File: src/rtl/axis_pkg.sv
// rtl/axis_pkg.sv - shared types and widths for the AXI-Stream receive path
package axis_pkg;

  localparam int DATA_W = 32;

  typedef struct packed {
    logic              last;
    logic [DATA_W-1:0] data;
  } axis_beat_t;

  typedef enum logic {
    IDLE   = 1'b0,
    IN_PKT = 1'b1
  } axis_rx_state_t;

endpackage

File: src/rtl/axi_if.sv
// rtl/axi_if.sv - AXI-Stream link between axi_stream_master and axi_stream_slave
interface axi_if #(
  parameter int DATA_W = 32
);
  logic [DATA_W-1:0] tdata;
  logic              tvalid;
  logic              tlast;
  logic              tready;

  modport master (output tdata, output tvalid, output tlast, input tready);
  modport slave  (input tdata, input tvalid, input tlast, output tready);
endinterface

File: src/rtl/axis_fwft_fifo.sv
// rtl/axis_fwft_fifo.sv - first-word-fall-through FIFO, head word visible without a read strobe
module axis_fwft_fifo #(
  parameter int WIDTH = 33,
  parameter int DEPTH = 4,
  localparam int AW = $clog2(DEPTH)
) (
  input  logic             clk,
  input  logic             rst,
  input  logic             push,
  input  logic [WIDTH-1:0] push_data,
  input  logic             pop,
  output logic [WIDTH-1:0] pop_data,
  output logic             full,
  output logic             empty,
  output logic [AW:0]      count
);

  logic [WIDTH-1:0] mem [DEPTH];
  logic [AW-1:0]    wr_ptr;
  logic [AW-1:0]    rd_ptr;
  logic [WIDTH-1:0] last_pop;
  logic             do_push;
  logic             do_pop;

  assign full    = (count == (AW+1)'(DEPTH));
  assign empty   = (count == '0);
  assign do_push = push && !full;
  assign do_pop  = pop && !empty;

  // When empty the last popped word stays on the output instead of stale storage.
  assign pop_data = empty ? last_pop : mem[rd_ptr];

  always_ff @(posedge clk) begin
    if (do_push) mem[wr_ptr] <= push_data;
  end

  always_ff @(posedge clk or posedge rst) begin
    if (rst) begin
      wr_ptr   <= '0;
      rd_ptr   <= '0;
      count    <= '0;
      last_pop <= '0;
    end else begin
      if (do_push) wr_ptr <= wr_ptr + 1'b1;
      if (do_pop) begin
        rd_ptr   <= rd_ptr + 1'b1;
        last_pop <= mem[rd_ptr];
      end
      if (do_push && !do_pop)      count <= count + 1'b1;
      else if (do_pop && !do_push) count <= count - 1'b1;
    end
  end

endmodule

File: src/rtl/axi_stream_slave.sv
// rtl/axi_stream_slave.sv - AXI-Stream sink with FWFT buffer and packet tracking
// Optional beat/packet counters are built when AXIS_SLAVE_STATS_EN is defined.
module axi_stream_slave #(
  parameter int DATA_W = axis_pkg::DATA_W,
  parameter int DEPTH  = 4
) (
  input  logic              clk,
  input  logic              rst,
  axi_if.slave              axi,
  output logic [DATA_W-1:0] data_out,
  output logic              last_out,
  output logic              out_valid,
  input  logic              out_ready,
  output logic              pkt_done,
  output logic              in_packet
`ifdef AXIS_SLAVE_STATS_EN
  ,
  output logic [31:0]       beat_cnt,
  output logic [15:0]       pkt_cnt
`endif
);
  import axis_pkg::*;

  localparam int CW = $clog2(DEPTH) + 1;

  axis_beat_t     wr_beat;
  axis_beat_t     head;
  logic           fifo_full;
  logic           fifo_empty;
  logic [CW-1:0]  fifo_count;
  logic           push;
  logic           pop;
  axis_rx_state_t state;

  // tready comes from registered occupancy only, never from tvalid.
  assign axi.tready = (fifo_count != CW'(DEPTH)) && !rst;
  assign push       = axi.tvalid && !fifo_full;
  assign pop        = out_valid && out_ready;
  assign out_valid  = !fifo_empty;
  assign wr_beat    = '{last: axi.tlast, data: axi.tdata};
  assign data_out   = head.data;
  assign last_out   = head.last;
  assign in_packet  = (state == IN_PKT);

  axis_fwft_fifo #(
    .WIDTH ($bits(axis_beat_t)),
    .DEPTH (DEPTH)
  ) u_fifo (
    .clk       (clk),
    .rst       (rst),
    .push      (push),
    .push_data (wr_beat),
    .pop       (pop),
    .pop_data  (head),
    .full      (fifo_full),
    .empty     (fifo_empty),
    .count     (fifo_count)
  );

  always_ff @(posedge clk or posedge rst) begin
    if (rst) begin
      state    <= IDLE;
      pkt_done <= 1'b0;
    end else begin
      pkt_done <= push && axi.tlast;
      if (push) state <= axi.tlast ? IDLE : IN_PKT;
    end
  end

`ifdef AXIS_SLAVE_STATS_EN
  always_ff @(posedge clk or posedge rst) begin
    if (rst) begin
      beat_cnt <= '0;
      pkt_cnt  <= '0;
    end else if (push) begin
      beat_cnt <= beat_cnt + 1'b1;
      if (axi.tlast) pkt_cnt <= pkt_cnt + 1'b1;
    end
  end
`endif

endmodule

File: src/flat_wrapper.sv
// flat-port wrapper written by rule: the top's interface ports become plain ports
module axi_stream_slave_flat import axis_pkg::*;
#(
  parameter int DATA_W = axis_pkg::DATA_W,
  parameter int DEPTH  = 4
)
  (clk, rst, data_out, last_out, out_valid, out_ready, pkt_done, in_packet, axi_tdata, axi_tvalid, axi_tlast, axi_tready);
  axi_if #(.DATA_W(DATA_W)) axi_i ();
  input  logic clk;
  input  logic rst;
  output logic [DATA_W-1:0] data_out;
  output logic last_out;
  output logic out_valid;
  input  logic out_ready;
  output logic pkt_done;
  output logic in_packet;
  input wire logic [$bits(axi_i.tdata)-1:0] axi_tdata;
  input wire logic [$bits(axi_i.tvalid)-1:0] axi_tvalid;
  input wire logic [$bits(axi_i.tlast)-1:0] axi_tlast;
  output wire logic [$bits(axi_i.tready)-1:0] axi_tready;
  assign axi_i.tdata = axi_tdata;
  assign axi_i.tvalid = axi_tvalid;
  assign axi_i.tlast = axi_tlast;
  assign axi_tready = axi_i.tready;
  axi_stream_slave #(.DATA_W(DATA_W), .DEPTH(DEPTH)) u_core (.clk(clk), .rst(rst), .axi(axi_i), .data_out(data_out), .last_out(last_out), .out_valid(out_valid), .out_ready(out_ready), .pkt_done(pkt_done), .in_packet(in_packet));
endmodule
File: config.mk
export PLATFORM = ihp-sg13g2
export DESIGN_NAME = axi_stream_slave_flat
export DESIGN_NICKNAME = d
export VERILOG_FILES = /design/src/rtl/axis_pkg.sv /design/src/rtl/axi_if.sv /design/src/rtl/axis_fwft_fifo.sv /design/src/rtl/axi_stream_slave.sv /design/src/flat_wrapper.sv
export SDC_FILE = /design/constraint.sdc
export NUM_CORES = 1
export LEC_CHECK = 0
export BUFFER_PORTS_ARGS = -buffer_cell sg13g2_buf_2
export CAP_MARGIN = 0
export CORE_UTILIZATION = 59
export DETAILED_ROUTE_END_ITERATION = 12
export GPL_TIMING_DRIVEN = 0
export PLACE_DENSITY = 0.82
export SLEW_MARGIN = 20
export SYNTH_ARGS = -nofsm -noshare
export SYNTH_HDL_FRONTEND = slang
export SYNTH_SLANG_ARGS = --single-unit
File: constraint.sdc
create_clock -name clk -period 1.5 [get_ports clk]
set_clock_uncertainty 0.1 [all_clocks]
set_input_delay 0.3 -clock clk [delete_from_list [all_inputs] [get_ports clk]]
set_output_delay 0.3 -clock clk [all_outputs]
set_load 0.02 [all_outputs]
Word-level counts from Yosys, hierarchy flattened
Memories as Yosys holds them, arrays and structs flattened. Cells that the tools add are included.

Mux-type cells: 6. Order comparisons: 0. Reductions and logical operators: 15. Divide/modulo/power cells: 0. Shift operators: 0. Eq/ne operators: 2. Bitwise gates (word level): 0. $add $sub $neg: 4. $mul: 0.

Operators by type and width (count): $mux W33 (1); $logic_and A1 B1 Y1 (8); $mux W3 (2); $logic_not A1 Y1 (5); $add A2 B1 Y2 const B (2); $add A3 B1 Y3 const B (1); $eq A3 B3 Y1 const B (1); $logic_not A3 Y1 (1); $mux W1 (3); $ne A3 B3 Y1 const B (1); $sub A3 B1 Y3 const B (1); $reduce_bool A2 Y1 (1).

Memory bits (writable): 132. Output and inout bits: 37. Memories: 1. Bits in registers: 42. Latch bits: 0. Bits in read-only memories: 0. Logic and storage cells: 34. Bits of input ports: 37.

Memory list: u_core.u_fifo.mem (words 4, bits a word 33, rd ports 1, clocked after Yosys merged registers in 0, wr ports 1, line axis_fwft_fifo.sv:18) `logic [WIDTH-1:0] mem [DEPTH];`.

Depth between registers and ports, before layout
Gate-level depths: netlist of the first run.

Word-level depth: 8. Mapped depth: 8. Mapped depth without buffers: 4.

Hierarchy
From an unflattened synthesis of the first run, not the netlist that was laid out.

Cells, all modules: 483. Area total of the unflattened synthesis: 14595.0 um2.

By module, submodules not included: axis_fwft_fifo (seq. area each 8426.1 um2, cells an instance 472, times used 1, area each 14415.3 um2); axi_stream_slave (seq. area each 98.0 um2, cells an instance 11, times used 1, area each 179.6 um2).

Worst setup path before layout of the first run
No wires, ideal clock.

Path type: register to output. Start point: reg u_core.u_fifo.rd_ptr[0]. End point: out data_out[10]. Stages on the path, launching flop included: 5. Path buffers: 2. Data required time: 1.100 ns. Arrival time: 0.959 ns. Slack: 0.141 ns. Cells stage by stage: dfrbpq_1 > buf_4 > buf_2 > mux4_1 > mux2_1.

Cells in the longest elaborated chain, start to end: 2.

Ends and longest elaborated chain: start, declared (line axis_fwft_fifo.sv:20) `logic [AW-1:0] rd_ptr;`; start signal, assigned (line axis_fwft_fifo.sv:46) `rd_ptr <= rd_ptr + 1'b1;`; $mem_v2 Z4 W33; $mux W33 (line axis_fwft_fifo.sv:31) `assign pop_data = empty ? last_pop : mem[rd_ptr];`; end, declared (line flat_wrapper.sv:11) `output logic [DATA_W-1:0] data_out;`.

No other way between the ends.

Final worst setup path of the first run
Start point: reg u_core.u_fifo.rd_ptr[0]. End point: out data_out[11].

The elaborated chain is that of the path after synthesis.

==> results of run 1 <==
synthesized netlist by cell type (all sizes together):
| library cell | number |
|---|---|
| and3 | 1 |
| nand2b | 1 |
| xnor2 | 4 |
| nand3b | 2 |
| inv | 3 |
| and2 | 1 |
| nor3 | 2 |
| a21oi | 4 |
| and4 | 1 |
| xor2 | 1 |
| tiehi | 1 |
| dfrbpq | 174 |
| nand2 | 4 |
| buf | 35 |
| a22oi | 2 |
| mux2 | 199 |
| mux4 | 33 |
| nor2 | 5 |
| o21ai | 1 |
| nand3 | 1 |
| nor2b | 2 |
routing by layer:
metal | global-route usage | part of all wire
Metal5 | 0 | 0
Metal4 | 0.00606 | 0.034
Metal3 | 0.145 | 0.40
Metal2 | 0.257 | 0.57
per-stage QoR:
step / TNS, ps / util
after floorplan: 0 / -
after global routing: -8340 / 0.798
after global placement: -18710 / 0.665
after detailed placement: -47220 / 0.674
after CTS: -6360 / 0.776
final: -5760 / 0.798
sequential cells by signal (all words and copies together) (netlist names):
| name | flops |
|---|---|
| u_core.u_fifo.count | 3 |
| u_core.in_packet | 1 |
| u_core.u_fifo.last_pop | 33 |
| u_core.pkt_done | 1 |
| u_core.u_fifo.rd_ptr | 2 |
| u_core.u_fifo.wr_ptr | 2 |
| u_core.u_fifo.mem | 132 |
path summary, 6_finish.rpt:
kind	end	startpoint
max	data_out[11]	u_core.u_fifo.rd_ptr[0]
min	u_core.pkt_done	axi_tlast
max reg2reg	u_core.u_fifo.wr_ptr[0]	u_core.u_fifo.count[1]
min reg2reg	u_core.in_packet	u_core.in_packet
max in group asynchronous	u_core.u_fifo.last_pop[10]	rst
min in group asynchronous	u_core.u_fifo.last_pop[8]	rst
critical path: stages (launching register included):
cell      delay (ps)
dfrbpq_2         190
buf_8             90
buf_16            80
buf_16            80
mux4_1           240
mux2_1           160
buf_8             90
repair_timing:
action,CTS,global route
pin swaps,1,2
resized for setup,96,30
setup buffers,27,38
setup endpoints to repair,184,148
power groups by stage:
stage	combinational [W]	sequential [W]	clock [W]
3_3_place_gp	0.00709	0.0102	0
6_report	0.00956	0.0104	0.00477
2_1_floorplan	0.00558	0.0101	0
3_5_place_dp	0.00737	0.0104	0
5_1_grt	0.0101	0.0106	0.00499
4_1_cts	0.00886	0.0104	0.00476
final cells by class:
type                    instances  area [um^2]  area share
clock inverters                14         76.2     0.00394
plain buffers                  32          954      0.0493
clock buffers                  49         1500      0.0777
repair buffers                168         2100       0.108
tie cells                     132          958      0.0495
multi-input cells             264         5210       0.269
inverters                       3         18.1    0.000938
flip-flops and latches        174         8530       0.441
logic make-up after synthesis:
family / after synthesis
mux: 232
flops: 174
compound gates: 7
buf+inv: 38
xor+xnor: 5
other cells: 1
simple gates: 20
==> flow_summary.json, run 1 <==
{
  "cts_max_level": 5,
  "p_per_area_nw_per_um2": 1280,
  "core_um2": 24300,
  "yosys.area.top_type": "dfrbpq_1",
  "synth_area_leaders": "dfrbpq_1, mux2_1, mux4_1",
  "grt_pass1_wl_mm": 40.3,
  "crit_type": "reg2out",
  "maxSlewViolCount": 0,
  "design_area_um2": 19400,
  "synth_compound_area_frac": 0.00500,
  "grt_pass1_vias": 5387,
  "swShare": 0.240,
  "ys_ff_latch": 174,
  "track_usage": 0.0990,
  "fin_nets": 861,
  "numPortBuffers": 73,
  "hold_viol_final": 0,
  "netlist_instances": 477,
  "numClockSinks": 174,
  "min_period_ps": 1710,
  "pwr-share-clk": 0.193,
  "dieWidth_um": 192,
  "intPower_w": 0.0188,
  "dieArea_um2": 36800,
  "wl_per_cell_um": 33.8,
  "post_dp_cell_area_um2": 16400,
  "p_total_w": 0.0247,
  "seqPwrFrac": 0.421,
  "tightest_slew_ps": 316,
  "max_clock_freq_mhz": 586,
  "grt_max_degree": 17,
  "path_max_fanout": 8,
  "irDropWorstVdd_uv": 14700,
  "arrival_ps": 1310,
  "layout_setup_ws_ps": -206,
  "clkSlewWorstSetupHoldPaths_ps": 30,
  "cts_buffers": 49,
  "power_switching_w": 0.00593,
  "yosys.area_share.simple": 0.0133,
  "drc": 0,
  "fin_cells": 836,
  "syn_area_um2": 14500,
  "reg2reg_depth": 14,
  "p_leak_nw": 525,
  "final_common_cell": "mux2_1",
  "fin_hold_ws_ps": 28.9,
  "ys_seq_area_frac": 0.588,
  "hold_class": "in2reg",
  "area_growth_pct": 33.4,
  "cap_violations": 0,
  "drtIter0Drc": 277,
  "clkLatencyLatePin_ps": 370,
  "dp_hpwl_mm": 18.1,
  "wl_metal4_um": 969,
  "finalSetupViolations": 34,
  "postRouteAntennaNets": 0,
  "rows": 41,
  "routed-via-count": 5081,
  "io_pins": 74,
  "ys_types": 29,
  "cts_tree": "built",
  "routed_wl_mm": 28.2,
  "clk_path_buf_depth": 3,
  "layout_common_cells": "mux2_1, dfrbpq_1, tiehi",
  "die_y_um": 192,
  "dr_wl_metal3_mm": 11.2,
  "synth.avg_cell_area_um2": 30.4,
  "rsz0062_at_grt": "true",
  "pre_cts_slack_ps": -393,
  "fillers": 734,
  "metal2Wirelength_mm": 16.1,
  "drive_above_1_share": 0.240,
  "fanout_violations": 1,
  "worstPathRequired_ps": 1100,
  "antenna_found_initial": 0,
  "crit_path_start_kind": "flop",
  "synthMuxAreaShare": 0.336,
  "n_tap_cell": 0,
  "slew_headroom": 0.874,
  "grt_overflow_total": 0,
  "via_per_inst": 6.08,
  "cts_root_buf": "buf_8",
  "yosysTopAreaCellShare": 0.588,
  "hold_depth": 2,
  "fin_crit_sh": 1.14,
  "reg2reg_slack_ps": -10,
  "yosys_warnings": 1,
  "holdBufCountCts": 0,
  "antenna_cells": 0,
  "violations": "fanout limit, setup timing",
  "synth_comb_area_leader": "multiplexers",
  "initial_core_util": 0.598,
  "place_inst": 713,
  "place_congestion": 0.480,
  "synth_xor_xnor_area_share": 0.00500,
  "comb_power_share": 0.386,
  "firstDrtPassIters": 4,
  "crit_path_end_kind": "output port",
  "status": "complete, but fails checks"
}
Power figures use the tool's default switching activity.
==> inputs of run 2 (changes only) <==
--- a/config.mk
+++ b/config.mk
@@ -10,6 +10,7 @@
 export CORE_UTILIZATION = 59
 export DETAILED_ROUTE_END_ITERATION = 12
 export GPL_TIMING_DRIVEN = 0
+export HOLD_SLACK_MARGIN = 0.1
 export PLACE_DENSITY = 0.82
 export SLEW_MARGIN = 20
 export SYNTH_ARGS = -nofsm -noshare
==> flow_summary.json, run 2 (same netlist as run 1, synthesis figures left out) <==
{
  "crit_path_frequent_cell": "buf_8",
  "rows": 41,
  "arrival_ps": 1330,
  "firstDrtPassIters": 5,
  "cap_violations": 0,
  "max_clock_freq_mhz": 579,
  "track_usage": 0.103,
  "antenna_found_initial": 0,
  "dieWidth_um": 192,
  "io_pins": 74,
  "postRouteAntennaNets": 0,
  "cts_buffers": 49,
  "antenna_cells": 0,
  "n_tap_cell": 0,
  "fanout_violations": 1,
  "crit_chain": "buf_8 -> buf_8 -> buf_16 -> mux4_1 -> mux2_1 -> buf_2",
  "drive_above_1_share": 0.231,
  "fin_util": 0.814,
  "fin_crit_sh": 1.15,
  "place_inst": 713,
  "cts_root_buf": "buf_8",
  "crit_path_start_kind": "flop",
  "dp_hpwl_mm": 18.1,
  "place_congestion": 0.480,
  "routed-via-count": 5102,
  "crit_path_max_incr_delay_ps": 240,
  "fin_nets": 883,
  "violations": "fanout limit, setup timing",
  "area_growth_pct": 36.1,
  "grt_overflow_total": 0,
  "clkSlewWorstSetupHoldPaths_ps": 30,
  "fin_cells": 858,
  "grt_pass1_vias": 5569,
  "numPortBuffers": 73,
  "p_per_area_nw_per_um2": 1250,
  "multiInputGateArea_um2": 5210,
  "slew_headroom": 0.882,
  "dr_wl_metal3_mm": 11.3,
  "fillers": 706,
  "slowest_stage": "mux4_1",
  "maxSlewViolCount": 0,
  "grt_pass1_wl_mm": 42.3,
  "wl_metal4_mm": 1.09,
  "crit_path_end_kind": "output port",
  "reg_top3": "u_core.u_fifo.mem: 132 flops, u_core.u_fifo.last_pop: 33 flops, u_core.u_fifo.count: 3 flops",
  "irDropWorstVdd_uv": 7390,
  "finalSetupViolations": 33,
  "core_um2": 24300,
  "routed_wl_mm": 28.6,
  "status": "complete, but fails checks",
  "numClockSinks": 174,
  "path_max_fanout": 8,
  "regMostFlops": "u_core.u_fifo.mem",
  "seqCellArea_um2": 8530,
  "cts_tree": "built",
  "initial_core_util": 0.598,
  "die_y_um": 192,
  "drtIter0Drc": 237,
  "final_common_cell": "mux2_1",
  "wl_per_cell_um": 33.3,
  "worstPathRequired_ps": 1100,
  "largest_reg_flops": 132,
  "hold_class": "in2reg",
  "layout_common_cells": "mux2_1, dfrbpq_1, tiehi",
  "clkLatencyLatePin_ps": 370,
  "cts_max_level": 5,
  "via_per_inst": 5.95,
  "min_period_ps": 1730,
  "crit_type": "reg2out",
  "grt_max_degree": 17,
  "dieArea_um2": 36800,
  "rsz0062_at_grt": "true",
  "clk_path_buf_depth": 3,
  "p_leak_nw": 512,
  "drc": 0,
  "tightest_slew_ps": 296,
  "layout_setup_ws_ps": -226,
  "hold_viol_final": 0,
  "metal2Wirelength_mm": 16.2
}
run 2: changes by cell type in the layout (fill, tap and decap cells not counted), sizes merged:
cell,delta
buf,-13
dlygate4sd3,+35
run 2: final timing paths:
check / from / end / slack [ps] / cells after the start
worst max register to register: u_core.u_fifo.count[0] / u_core.u_fifo.mem[3][4] / 40 / 9
worst max-delay path: u_core.u_fifo.rd_ptr[0] / data_out[5] / -230 / 6
min in group asynchronous: rst / u_core.u_fifo.last_pop[8] / 150 / 2
worst min-delay path: axi_tvalid / u_core.u_fifo.count[0] / 140 / 4
worst min register to register: u_core.in_packet / u_core.in_packet / 200 / 2
max in group asynchronous: rst / u_core.u_fifo.last_pop[9] / 460 / 4
run 2: worst max-delay path, delay by kind of cell (launching register included):
family | cells | cell delay, ps
multiplexers | 2 | 390
flip-flops | 1 | 190
buffers and inverters | 4 | 370
run 2: metal layers:
layer	global-route usage	vias up	share of wire
Metal4	0.00352	0	0.038
Metal5	0	-	0
Metal1	-	2570	-
Metal3	0.150	129	0.40
Metal2	0.275	2403	0.57
run 2: repair_timing:
item / in CTS / in global routing
resized for setup: 96 / 29
endpoints found under the hold margin: 137 / 0
pin swaps: 1 / 1
hold buffers: 35 / 0
setup buffers: 27 / 25
setup endpoints to repair: 184 / 98
gates cloned: 0 / 0
run 2: through the flow:
stage	hold WS [ps]	setup WS (ps)	instance area [um^2]	total power, W	TNS [ps]
2_1_floorplan	188	141	15500	0.0156	0
3_5_place_dp	200	-393	16400	0.0177	-47220
6_report	143	-226	19800	0.0247	-5610
5_1_grt	140	-296	19800	0.0256	-7910
3_3_place_gp	198	-409	16100	0.0173	-18710
4_1_cts	125	-218	19400	0.0240	-6360
run 2: power by group:
| group | internal [W] | total, W | switching (W) |
|---|---|---|---|
| combinational | 0.00605 | 0.00951 | 0.00346 |
| clock | 0.00319 | 0.00478 | 0.00158 |
| sequential | 0.00953 | 0.0104 | 0.000875 |
| total | 0.0188 | 0.0247 | 0.00592 |
run 2: layout make-up:
type	count	share of cell area
timing repair buffer	191	0.128
buffer	31	0.0468
tie	132	0.0485
sequential	174	0.432
inverter	3	0.000919
clock inverter	14	0.00386
multi-input combinational	264	0.264
clock buffer	49	0.0762
==> inputs of run 3 (changes only) <==
--- a/config.mk
+++ b/config.mk
@@ -11,7 +11,7 @@
 export DETAILED_ROUTE_END_ITERATION = 12
 export GPL_TIMING_DRIVEN = 0
 export HOLD_SLACK_MARGIN = 0.1
-export PLACE_DENSITY = 0.82
+export PLACE_DENSITY = 0.89
 export SLEW_MARGIN = 20
 export SYNTH_ARGS = -nofsm -noshare
 export SYNTH_HDL_FRONTEND = slang
==> flow_summary.json, run 3 (same netlist as run 1, synthesis figures left out) <==
{
  "status": "complete, but fails checks",
  "violations": "fanout limit, setup timing",
  "maxSlewViolCount": 0,
  "fillers": 720,
  "fanout_violations": 1,
  "pwr-share-clk": 0.192,
  "grt_max_degree": 17,
  "min_period_ps": 1790,
  "layout_setup_ws_ps": -291,
  "drive_above_1_share": 0.238,
  "grt_overflow_total": 0,
  "track_usage": 0.110,
  "drtIter0Drc": 374,
  "die_y_um": 192,
  "place_congestion": 0.485,
  "slew_headroom": 0.879,
  "cts_max_level": 5,
  "fin_nets": 861,
  "hold_depth": 4,
  "max_clock_freq_mhz": 558,
  "dieArea_um2": 36800,
  "io_pins": 74,
  "fin_util": 0.809,
  "clkSlewWorstSetupHoldPaths_ps": 30,
  "core_um2": 24300,
  "p_per_area_nw_per_um2": 1260,
  "arrival_ps": 1390,
  "seqPwrFrac": 0.425,
  "n_tap_cell": 0,
  "cts_root_buf": "buf_8",
  "wl_per_cell_um": 37.9,
  "area_growth_pct": 35.3,
  "worstPathRequired_ps": 1100,
  "finalSetupViolations": 33,
  "p_total_w": 0.0248,
  "power_switching_w": 0.00619,
  "fin_hold_ws_ps": 162,
  "grt_pass1_vias": 5508,
  "comb_power_share": 0.383,
  "via_per_inst": 6.31,
  "clk_path_buf_depth": 3,
  "antenna_cells": 0,
  "dieWidth_um": 192,
  "numPortBuffers": 73,
  "antenna_found_initial": 0,
  "cts_tree": "built",
  "final_common_cell": "mux2_1",
  "cts_buffers": 49,
  "rows": 41,
  "routed_wl_mm": 31.7,
  "path_max_fanout": 8,
  "layout_common_cells": "mux2_1, dfrbpq_1, tiehi",
  "largest_reg_flops": 132,
  "regMostFlops": "u_core.u_fifo.mem",
  "clkLatencyLatePin_ps": 380,
  "tightest_slew_ps": 303,
  "crit_path_end_kind": "output port",
  "grt_pass1_wl_mm": 43.8,
  "crit_type": "reg2out",
  "fin_crit_sh": 1.19,
  "irDropWorstVdd_uv": 11800,
  "initial_core_util": 0.598,
  "routed-via-count": 5271,
  "hold_class": "in2reg",
  "cap_violations": 0,
  "hold_viol_final": 0,
  "crit_path_start_kind": "flop",
  "numClockSinks": 174,
  "drc": 0,
  "postRouteAntennaNets": 0,
  "reg2reg_depth": 10,
  "reg_top3": "u_core.u_fifo.mem: 132 flops, u_core.u_fifo.last_pop: 33 flops, u_core.u_fifo.count: 3 flops",
  "swShare": 0.250,
  "intPower_w": 0.0186,
  "firstDrtPassIters": 4,
  "dp_hpwl_mm": 19.4,
  "rsz0062_at_grt": "true",
  "p_leak_nw": 514
}
## run 3: cell types whose count changed in the layout (fill, tap and decap cells not counted)
cell,before,now
buf_2,69,67
buf_16,35,32
mux2_1,196,198
inv_2,1,0
buf_1,50,25
buf_4,14,12
inv_8,0,1
buf_8,68,78
mux2_2,3,1
## run 3: routing by layer
metal   up-vias  part of all wire  routed length [um]  global-route usage
Metal1     2525                 -                   -                   -
Metal2     2582              0.55               17400               0.289
Metal3      162              0.39               12500               0.157
Metal4        2             0.056                1780             0.00691
Metal5        -            0.0011                  36                   0
## run 3: worst paths after layout
path | startpoint | slack [ps] | to
worst max-delay path | u_core.u_fifo.rd_ptr[0] | -290 | last_out
min in group asynchronous | rst | 340 | u_core.u_fifo.last_pop[20]
worst max register to register | u_core.u_fifo.count[0] | 40 | u_core.u_fifo.mem[0][18]
worst min register to register | u_core.in_packet | 210 | u_core.in_packet
worst min-delay path | axi_tvalid | 160 | u_core.u_fifo.count[0]
max in group asynchronous | rst | 370 | u_core.u_fifo.count[1]
## run 3: area by class of cell
type | instances | area [um^2] | share of cell area
Buffer | 31 | 902 | 0.0459
Clock buffer | 49 | 1500 | 0.0766
Clock inverter | 14 | 76.2 | 0.00388
Inverter | 3 | 29.0 | 0.00148
Multi-Input combinational cell | 264 | 5210 | 0.265
Sequential cell | 174 | 8530 | 0.435
Tie cell | 132 | 958 | 0.0488
Timing Repair Buffer | 169 | 2420 | 0.123
## run 3: metrics by stage
stage / area (um^2) / setup TNS [ps] / setup slack (ps) / std cells
2_1_floorplan: 15500 / 0 / 141 / 608
3_3_place_gp: 16100 / -16050 / -365 / 681
3_5_place_dp: 16400 / -46740 / -390 / 714
4_1_cts: 19200 / -7160 / -257 / 821
5_1_grt: 19600 / -10390 / -367 / 836
6_report: 19600 / -7660 / -291 / 836
## run 3: critical path, stage by stage (launching register included)
cell and delay (ps):
dfrbpq_2 200, buf_8 100, buf_8 90, buf_16 80, mux4_1 270, mux2_1 160
buf_2 120
## run 3: power groups by stage
stage / Clock, W / Sequential [W] / Combinational [W]
global placement: 0 / 0.0102 / 0.00707
detailed placement: 0 / 0.0104 / 0.00744
finish: 0.00477 / 0.0105 / 0.00949
CTS: 0.00471 / 0.0104 / 0.00862
global route: 0.00497 / 0.0107 / 0.00993
floorplan: 0 / 0.0101 / 0.00558
## run 3: timing repair
action	in CTS	in global routing
cloned	0	0
setup endpoints to repair	177	114
hold endpoints to repair	137	0
hold buffers	35	0
resized for setup	90	37
setup buffers	13	15
pin swaps	1	0
